===== src/rtl/gcd_pkg.sv =====
// Shared state encoding, default width and clog2 helper for the GCD job sequencer.
package gcd_pkg;

  localparam int GCD_WIDTH = 32;

  localparam logic [1:0] ST_IDLE  = 2'd0;
  localparam logic [1:0] ST_CLEAR = 2'd1;
  localparam logic [1:0] ST_RUN   = 2'd2;
  localparam logic [1:0] ST_RESP  = 2'd3;

  typedef enum logic [1:0] {
    IDLE  = ST_IDLE,
    CLEAR = ST_CLEAR,
    RUN   = ST_RUN,
    RESP  = ST_RESP
  } seq_state_e;

  function automatic int clog2(input int value);
    int result;
    result = 0;
    while ((longint'(1) << result) < longint'(value)) begin
      result = result + 1;
    end
    return result;
  endfunction

endpackage


===== src/rtl/gcd_seq_timer.sv =====
// Up-counter with clear, enable and terminal-count flag; shared by the CLEAR hold and RUN timeout.
module gcd_seq_timer #(
  parameter int TW = 8
) (
  input  logic          clk,
  input  logic          reset,
  input  logic          clr,
  input  logic          en,
  input  logic [TW-1:0] tc_val,
  output logic [TW-1:0] count,
  output logic          tc
);

  always_ff @(posedge clk or negedge reset) begin
    if (!reset) begin
      count <= '0;
    end else if (clr) begin
      count <= '0;
    end else if (en && !(&count)) begin
      count <= count + 1'b1;
    end
  end

  assign tc = (count == tc_val);

endmodule


===== src/rtl/gcd_job_sequencer.sv =====
// Single-outstanding-job front end for the binary GCD engine.
// Optional per-job statistics counters are built when GCD_SEQ_STATS_EN is defined.
//
// state | meaning
// IDLE  | ready for an operand pair, engine held in reset
// CLEAR | new operands stable, engine reset held for RST_CYCLES
// RUN   | engine released, waiting for done or timeout
// RESP  | result/error presented until the consumer accepts it
module gcd_job_sequencer
  import gcd_pkg::*;
#(
  parameter int WIDTH      = GCD_WIDTH,
  parameter int RST_CYCLES = 2,
  parameter int TIMEOUT    = 1024
) (
  input  logic             clk,
  input  logic             reset,
  input  logic             in_valid,
  output logic             in_ready,
  input  logic [WIDTH-1:0] in_a,
  input  logic [WIDTH-1:0] in_b,
  output logic             out_valid,
  input  logic             out_ready,
  output logic [WIDTH-1:0] out_gcd,
  output logic             out_err,
  output logic [WIDTH-1:0] eng_in1,
  output logic [WIDTH-1:0] eng_in2,
  output logic             eng_reset,
  input  logic             eng_done,
  input  logic [WIDTH-1:0] eng_out,
  output logic [15:0]      stat_jobs,
  output logic [WIDTH-1:0] stat_cycles
);

  localparam int TW = clog2((TIMEOUT > RST_CYCLES) ? TIMEOUT : RST_CYCLES) + 1;

  seq_state_e    state, state_nxt;
  logic          tmr_clr, tmr_en, tmr_tc;
  logic [TW-1:0] tmr_count, tmr_tc_val;
  logic          accept, bypass, run_exit;

  assign tmr_tc_val = (state == RUN) ? TW'(TIMEOUT - 1) : TW'(RST_CYCLES - 1);

  gcd_seq_timer #(.TW(TW)) u_timer (
    .clk    (clk),
    .reset  (reset),
    .clr    (tmr_clr),
    .en     (tmr_en),
    .tc_val (tmr_tc_val),
    .count  (tmr_count),
    .tc     (tmr_tc)
  );

  always_ff @(posedge clk or negedge reset) begin
    if (!reset) begin
      state <= IDLE;
    end else begin
      state <= state_nxt;
    end
  end

  always_comb begin
    state_nxt = state;
    tmr_clr   = 1'b0;
    tmr_en    = 1'b0;
    accept    = 1'b0;
    bypass    = 1'b0;
    run_exit  = 1'b0;
    case (state)
      IDLE: begin
        tmr_clr = 1'b1;
        if (in_valid) begin
          accept = 1'b1;
          if (in_a == '0 || in_b == '0) begin
            bypass    = 1'b1;
            state_nxt = RESP;
          end else begin
            state_nxt = CLEAR;
          end
        end
      end
      CLEAR: begin
        if (tmr_tc) begin
          tmr_clr   = 1'b1;
          state_nxt = RUN;
        end else begin
          tmr_en = 1'b1;
        end
      end
      RUN: begin
        // done is checked first so a done on the last allowed cycle is not an error
        if (eng_done || tmr_tc) begin
          run_exit  = 1'b1;
          tmr_clr   = 1'b1;
          state_nxt = RESP;
        end else begin
          tmr_en = 1'b1;
        end
      end
      RESP: begin
        if (out_ready) begin
          state_nxt = IDLE;
        end
      end
      default: state_nxt = IDLE;
    endcase
  end

  assign in_ready  = (state == IDLE);
  assign eng_reset = (state != RUN);

  always_ff @(posedge clk or negedge reset) begin
    if (!reset) begin
      eng_in1   <= '0;
      eng_in2   <= '0;
      out_gcd   <= '0;
      out_err   <= 1'b0;
      out_valid <= 1'b0;
    end else begin
      if (accept) begin
        eng_in1 <= in_a;
        eng_in2 <= in_b;
      end
      if (bypass) begin
        out_gcd   <= in_a | in_b;
        out_err   <= 1'b0;
        out_valid <= 1'b1;
      end else if (run_exit) begin
        out_valid <= 1'b1;
        if (eng_done) begin
          out_gcd <= eng_out;
          out_err <= 1'b0;
        end else begin
          out_gcd <= '0;
          out_err <= 1'b1;
        end
      end else if (state == RESP && out_ready) begin
        out_valid <= 1'b0;
      end
    end
  end

`ifdef GCD_SEQ_STATS_EN
  always_ff @(posedge clk or negedge reset) begin
    if (!reset) begin
      stat_jobs   <= '0;
      stat_cycles <= '0;
    end else begin
      if (out_valid && out_ready) begin
        stat_jobs <= stat_jobs + 16'd1;
      end
      if (bypass) begin
        stat_cycles <= '0;
      end else if (run_exit) begin
        stat_cycles <= WIDTH'(tmr_count) + WIDTH'(1);
      end
    end
  end
`else
  logic unused_tmr_count;
  assign unused_tmr_count = ^tmr_count;
  assign stat_jobs        = '0;
  assign stat_cycles      = '0;
`endif

endmodule


===== config.mk =====
export PLATFORM = ihp-sg13g2
export DESIGN_NAME = gcd_job_sequencer
export DESIGN_NICKNAME = d
export VERILOG_FILES = /design/src/rtl/gcd_pkg.sv /design/src/rtl/gcd_seq_timer.sv /design/src/rtl/gcd_job_sequencer.sv
export SDC_FILE = /design/constraint.sdc
export NUM_CORES = 1
export LEC_CHECK = 0
export ABC_AREA = 1
export BUFFER_PORTS_ARGS = -buffer_cell sg13g2_buf_2
export CAP_MARGIN = 25
export CORE_AREA = 25 25 164 271
export CTS_BUF_LIST = sg13g2_buf_2 sg13g2_buf_4 sg13g2_buf_8
export DETAILED_ROUTE_END_ITERATION = 8
export DIE_AREA = 0 0 189 296
export PLACE_DENSITY_LB_ADDON = 0.3
export REMOVE_ABC_BUFFERS = 1
export SYNTH_ARGS = -nofsm -noshare
export SYNTH_HDL_FRONTEND = slang
export SYNTH_HIERARCHICAL = 1
export SYNTH_SLANG_ARGS = --single-unit

===== constraint.sdc =====
create_clock -name clk -period 4.1 [get_ports clk]
set_input_delay 0.615 -clock clk [delete_from_list [all_inputs] [get_ports clk]]
set_output_delay 0.615 -clock clk [all_outputs]
set_load 0.02 [all_outputs]

### Yosys cells after proc, flatten, opt, wreduce, memory -nomap -nowiden

Index checks and enable logic that the tools add are counted.

* add/sub/neg operators: 1
* $mul: 0
* divide/modulo/power cells: 0
* order comparisons: 0
* equal/unequal tests: 9
* shifts and indexed selects: 0
* mux-type cells: 30
* bitwise gates (word level): 1
* reductions and logical operators: 13

Operators with widths (count)
* 32-bit two-way mux: 3
* 32-bit logical NOT: 2
* 32-bit bitwise OR: 1
* 11-bit two-way mux: 2
* 1-bit two-way mux: 16
* 11-bit by 1-bit adder with 11-bit output, second input constant: 1
* 11-bit by 10-bit == test with 1-bit output: 1
* 11-bit AND reduction: 1
* 10-bit two-way mux: 1
* 2-bit two-way mux: 5
* 2-bit != test, second input constant: 4
* 2-bit case mux with 4 select lines: 1
* 2-bit == test, second input constant: 2
* 4-bit AND reduction: 1
* 2-bit nonzero test: 2
* 1-bit case mux with 3 select lines: 1
* 3-bit nonzero test: 1
* 2-bit by 1-bit == test with 1-bit output, second input constant: 1
* 1-bit logical AND: 2
* 2-bit logical NOT: 1
* 1-bit logical OR: 2
* 2-bit by 1-bit != test with 1-bit output, second input constant: 1
* 1-bit case mux with 2 select lines: 1
* 1-bit logical NOT: 1

* register bits after elaboration: 111
* bits in latches: 0
* RAM bits: 0
* memory bits (read-only): 0
* bits of input ports: 101
* output and inout bits: 148
* logic and storage cells: 61
* memories kept: 0

### Depth between registers and ports, before layout

Gate-level depths: netlist (run 1).

* word-level depth: 9
* depth in mapped cells: 13
* depth with buffers taken out: 12

### Cells and area by module

The synthesis (run 1) kept the hierarchy.

By module, submodules not included
* gcd_job_sequencer: times used 1, cells an instance 676, area each 10287.6 um^2, seq. area each 4898.9 um^2
* gcd_seq_timer: times used 1, cells an instance 102, area each 1364.4 um^2, seq. area each 538.9 um^2

### Worst setup path before layout (run 1)

OpenSTA, ideal clock, no wires.

* path kind: flip-flop to flip-flop
* start: reg state[1]
* end: reg out_gcd[10]
* setup time: 0.116 ns
* data arrival time: 1.594 ns
* data required time: 3.984 ns
* path slack: 2.390 ns
* stages on the path, launching flop included: 12
* path buffers: 2
* period minus slack after synthesis: 1.710 ns
* cell sequence: dfrbpq_1 > inv_1 > nor2_1 > xnor2_1 > nand4_1 > nor3_1 > o21ai_1 > buf_8 > buf_1 > o21ai_1 > nand2_2 > nand2_2

* longest elaborated chain between the ends: 7
* elaborated cells on any way between the ends: 10
* classes of those cells: eq/ne (2); mux (5); reduce/logical (3)

RTL lines
* from (decl): RTL line gcd_job_sequencer.sv:37 `seq_state_e state, state_nxt;`
* from (signal assigned): RTL line gcd_job_sequencer.sv:58 `state <= state_nxt;`
* 2-bit == test: RTL line gcd_job_sequencer.sv:42 `assign tmr_tc_val = (state == RUN) ? TW'(TIMEOUT - 1) : TW'(RST_CYCLES - 1);`
* 10-bit two-way mux: RTL line gcd_job_sequencer.sv:42
* net tmr_tc_val[1]: RTL line gcd_job_sequencer.sv:39 `logic [TW-1:0] tmr_count, tmr_tc_val;`
* 11-bit by 10-bit == test with 1-bit output: RTL line gcd_seq_timer.sv:24 `assign tc = (count == tc_val);`
* net tmr_tc: RTL line gcd_job_sequencer.sv:38 `logic tmr_clr, tmr_en, tmr_tc;`
* 1-bit logical OR: RTL line gcd_job_sequencer.sv:92 `if (eng_done || tmr_tc) begin`
* 1-bit two-way mux: RTL line gcd_job_sequencer.sv:92
* 1-bit two-way mux: RTL line gcd_job_sequencer.sv:69 `case (state)`
* 2-bit nonzero test (no source line)
* to (signal assigned): RTL line gcd_job_sequencer.sv:125 `out_gcd <= in_a | in_b;`
* to (signal assigned): RTL line gcd_job_sequencer.sv:131 `out_gcd <= eng_out;`
* to (decl): RTL line gcd_job_sequencer.sv:24 `output logic [WIDTH-1:0] out_gcd,`

The timed path passes the listed nets, and every way through them passes these cells.
A chain may end at the register's enable or synchronous reset.

### Worst setup path after layout (run 1)

* start: reg state[1]
* end: reg out_gcd[13]

The elaborated chain is that of the path after synthesis.

==> flow_summary.ini, run 1 <==
[placement]
routabilityCongestion = 0.569
pre_cts_ws_ps = 1650
post-place-cells = 1008
port_buffers = 200
dp_hpwl_mm = 26.5

[global_route]
overflow = 0
grt_usage_pct = 7.38
grt_pass1_wl_mm = 44.6
grt_pass1_vias = 5789
grt_start_max_net_pins = 17
antenna_found_initial = 0

[layout]
syn2layout_area_growth_pct = 18.7
num_antenna_cells = 0
fillers = 2154
multi_input_area_um2 = 4570
final_layout_size_suffix_gt1_share_pct = 43.2
regArea_um2 = 5440
final_util_pct = 41.3
fin_cells = 1026
layout.nets = 1128

[routing]
wire_per_inst_um = 30.5
routed_via_density = 5.31
metal4_wirelength_mm = 1.11
wirelength_metal2_mm = 16.3
drt_iter0_markers = 258
antenna_left = 0
highest_layer = Metal5
drt-pass1-iter-count = 4
drc = 0
vias = 5446
finalWirelength_mm = 31.3
dr_wl_metal3_mm = 13.9

[synth]
synthDistinctLibCells = 27
synth-seq-cells = 111
synthCells = 778
avgSynthCellArea_um2 = 15.0
synth.top_cell.area_share_pct = 46.7
yosysMostFrequentCell = nand2_1
synthFlopType = dfrbpq_1
synth_common_cells = 146 x nand2_1, 135 x nand2_2, 111 x dfrbpq_1
ys_top_cells_by_area = dfrbpq_1 47%, nand2_2 13%, nand2_1 9.1%, o21ai_1 7.3%, buf_1 4.1%
synth_warnings = 4
synth_area_um2 = 11700
yosysSeqAreaShare_pct = 46.7
yosysTopAreaCell = dfrbpq_1

[sta]
maxClockFrequency_mhz = 437
slew-limit-headroom_pct = 80.1
setup_tns_ps = 0
fin_ws_ps = 1810
period_share_pct = 55.8
drv_slew = 0
fin_skew_ps = 8.62
drv_fanout = 1
final-setup-viol-count = 0
rsz0062_at_grt = no
worst_pin_slew_ps = 498
layout_min_cycle_time_ps = 2290
final_hold_viol_count = 0

[cts]
clk_pin_slew_worst_paths_ps = 40
htreeDepth = 4
clockBufferDepth = 2
cts_resized = 0
cts_hold_buf = 0
postCtsSetupBuffers = 0
clock-sinks = 111
cts_tree = done
root_buffer = buf_8
cts_made_buffers = 17
insertion_delay_ps = 240

[critical_path]
r2r-end = out_gcd[13]
crit_end = out_gcd[13]
crit_start = state[1]
reg2reg_from = state[1]
rrSetupSlack_ps = 1810
critPathMaxFanout = 8
cp-end-kind = register
cp.required_ps = 4220
ff2ff_path_depth = 13
arrival_ps = 2410
critPathKind = register to register
critPathLaunchType = register

[floorplan]
ios = 249
coreArea_um2 = 33400
rows = 64
die_height_um = 296
floorplan.die.width_um = 189
initial_core_util_pct = 34.8
fp.dieArea_um2 = 55900
taps = 0

[status]
status = finished, violations left
violations = fanout limit

[power]
peakVddDrop_uv = 7180
p_leak_nw = 1290
power.density_nw_per_um2 = 304

[hold_path]
min_path_type = register to register

[flow_run]
drv_cap = 0
## per-layer routing
layer / vias to the layer above / track usage (%)
Metal1: 2914 / -
Metal2: 2459 / 18.5
Metal3: 70 / 11.6
Metal4: 3 / 0.102
Metal5: - / 0
## power breakdown
group / switching (mW) / internal (mW)
Sequential: 0.163 / 2.09
Clock: 0.272 / 0.304
Combinational: 0.871 / 0.505
## cell usage in the layout, fill, tap and decap left out, drive strengths merged
cell and n:
a21o 1, a21oi 3, buf 281, dfrbpq 111, inv 90, nand2 281
nand3 46, nand4 4, nor2 37, nor2b 2, nor3 13, nor4 1
o21ai 94, tiehi 1, tielo 49, xnor2 12
## flip-flops by register name (all words and copies together) (netlist names)
register	count
u_timer/count	11
out_valid	1
state	2
out_err	1
out_gcd	32
eng_in1	32
eng_in2	32
## worst max-delay path, stage by stage, from the launching register on
cell      delay, ps
dfrbpq_1        200
inv_1            50
nor2_1          170
buf_1           240
xnor2_1         110
nand4_1          60
nor3_1           60
o21ai_1         110
nor2b_1         450
buf_1           310
buf_1           240
inv_4            80
nand2_1          50
nand2_1          50
## final cells by class
| class | count | area share [%] |
|---|---|---|
| Clock buffer | 17 | 2.90 |
| Tie cell | 50 | 2.62 |
| Timing Repair Buffer | 264 | 16.5 |
| Clock inverter | 1 | 0.0394 |
| Inverter | 89 | 5.58 |
| Sequential cell | 111 | 39.3 |
| Multi-Input combinational cell | 494 | 33.0 |
## worst min path at each step
stage	from	slack (ps)	endpoint	depth (start not counted)
detailed placement	eng_in1[30]	280	eng_in1[30]	2
CTS	eng_in2[12]	290	eng_in2[12]	2
floorplan	u_timer/count[10]	280	u_timer/count[10]	2
global route	eng_in1[18]	300	eng_in1[18]	2
finish	eng_in2[12]	290	eng_in2[12]	2
global placement	eng_in1[20]	280	eng_in1[20]	2
## kinds of logic (layout without fill, tap and decap cells)
logic type	Yosys count	count (layout)	synth area share, %
AND/OR/NAND/NOR	384	384	30.0
XOR/XNOR	12	12	1.49
AO/OA/AOI/OAI	98	98	7.71
other	2	50	0.125
flip-flops	111	111	46.7
buffers and inverters	171	371	14.0
## stage by stage
stage                     power (mW)  area, um^2  hold slack, ps
after floorplan                 3.02       11100             281
final                           4.20       13800             287
after global placement          3.65       13400             276
after global routing            4.44       13800             303
after CTS                       4.26       13800             290
after detailed placement        3.67       13400             280
No activity file was read; power rests on OpenSTA's default activity.
==> run 2: changes to the inputs <==
==> constraint.sdc (replaced) <==
create_clock -name clk -period 1.87 [get_ports clk]
set_input_delay 0.2805 -clock clk [delete_from_list [all_inputs] [get_ports clk]]
set_output_delay 0.2805 -clock clk [all_outputs]
set_load 0.02 [all_outputs]
==> flow_summary.ini, run 2 (synthesized netlist as in run 1, its figures left out) <==
[floorplan]
coreArea_um2 = 33400
rows = 64
die_height_um = 296
taps = 0
ios = 249
floorplan.die.width_um = 189
fp.dieArea_um2 = 55900
initial_core_util_pct = 34.8

[global_route]
antenna_found_initial = 0
grt_start_max_net_pins = 17
grt_pass1_wl_mm = 44.8
grt_pass1_vias = 5833
overflow = 0
grt_usage_pct = 7.44

[critical_path]
critPathMaxFanout = 8
critPathLaunchType = register
critPathKind = register to register
reg2reg_from = state[1]
slowest_stage = dfrbpq_1
cp-end-kind = register
arrival_ps = 1860
slowest_delay_ps = 210
cp.required_ps = 2000
crit_start = state[1]
path_cells = inv_1, nor2_2, buf_8, xnor2_1, nand4_1, nor3_1, a21o_1, nor2_1, nor2_1, buf_1, buf_1, nor3_1, nand2_1, nand2_1

[routing]
drt-pass1-iter-count = 5
routed_via_density = 5.37
antenna_left = 0
vias = 5620
drt_iter0_markers = 337
finalWirelength_mm = 31.2
wire_per_inst_um = 29.8
drc = 0

[placement]
dp_hpwl_mm = 26.5
routabilityCongestion = 0.574
port_buffers = 200
post-place-cells = 1029

[cts]
cts_tree = done
cts_hold_buf = 0
clockBufferDepth = 2
postCtsSetupBuffers = 0
root_buffer = buf_8
clk_pin_slew_worst_paths_ps = 40
htreeDepth = 4
insertion_delay_ps = 240
cts_made_buffers = 17
clock-sinks = 111

[status]
status = finished, violations left
violations = fanout limit

[power]
p_leak_nw = 1270
peakVddDrop_uv = 27100
power.density_nw_per_um2 = 658

[flow_run]
drv_cap = 0

[layout]
multi_input_area_um2 = 4570
regArea_um2 = 5440
final_common_cell = buf_2
reg_top3 = eng_in1 (32), eng_in2 (32), out_gcd (32)
syn2layout_area_growth_pct = 20.9
layout.nets = 1149
final_layout_size_suffix_gt1_share_pct = 43.7
fin_cells = 1047
num_antenna_cells = 0
layout_common_cells = 206 x buf_2, 146 x nand2_1, 135 x nand2_2
fillers = 2164

[sta]
layout_min_cycle_time_ps = 1740
maxClockFrequency_mhz = 576
period_share_pct = 92.9
final-setup-viol-count = 0
whs_ps = 221
drv_fanout = 1
drv_slew = 0
worst_pin_slew_ps = 262
fin_skew_ps = 6.08
slew-limit-headroom_pct = 89.6
final_hold_viol_count = 0

[hold_path]
min_path_type = primary input to register
min-delay-start = in_b[26]
run 2: cell count changes in the layout (fill, tap and decap cells not counted):
cell | before | now
buf_2 | 201 | 206
buf_8 | 17 | 20
buf_1 | 63 | 70
nor2_2 | 21 | 22
buf_4 | 0 | 6
nor2_1 | 16 | 15
run 2: layout make-up:
class	count	area share, %
tie	50	2.58
sequential	111	38.6
clock buffer	17	2.85
multi-input combinational	494	32.5
inverter	89	5.47
timing repair buffer	285	18.0
clock inverter	1	0.0386
run 2: what timing repair did:
item / 4_1_cts / 5_1_grt
endpoints found under the hold margin: 0 / 0
endpoints found under the setup margin: 0 / 36
gates resized for setup: 0 / 2
run 2: through the flow:
stage          power, mW  setup WS, ps  instance area, um^2  util, %  TNS, ps
2_1_floorplan       6.62         -1310                11100        -   -44120
3_3_place_gp        8.05           124                13700     40.9        0
3_5_place_dp        8.10           104                13700     40.9        0
4_1_cts             9.39          83.3                14100     42.1        0
5_1_grt             9.81         -26.5                14100     42.1    -97.3
6_report            9.27           133                14100     42.1        0
run 2: layer usage:
| metal | share of wire (%) | global-route usage (%) | wire [um] |
|---|---|---|---|
| Metal4 | 2.6 | 0.0392 | 815 |
| Metal5 | 0 | 0 | 0 |
| Metal3 | 44 | 11.2 | 13600 |
| Metal2 | 54 | 19.4 | 16800 |
run 2: power by group:
part	internal (mW)	switching, mW	total (mW)
sequential	4.58	0.346	4.92
combinational	1.17	1.92	3.08
clock	0.666	0.596	1.26
run 2: critical path, delay by kind of cell (launching register included):
family	cells	cell delay, ps
AOI/OAI and AO/OA	1	120
xor gates and xnor gates	1	90
buffers and inverters	4	500
DFF	1	210
and+or+nand+nor	8	710
run 2: worst paths after layout:
| kind | to | slack [ps] | cells past startpoint |
|---|---|---|---|
| worst max-delay path | u_timer/count[3] | 130 | 14 |
| worst min-delay path | eng_in2[26] | 220 | 3 |
| worst max register to register | u_timer/count[3] | 130 | 14 |
| worst min register to register | eng_in1[25] | 290 | 2 |
| max in group asynchronous | out_gcd[23] | 1050 | 3 |
| min in group asynchronous | eng_in1[8] | 300 | 1 |
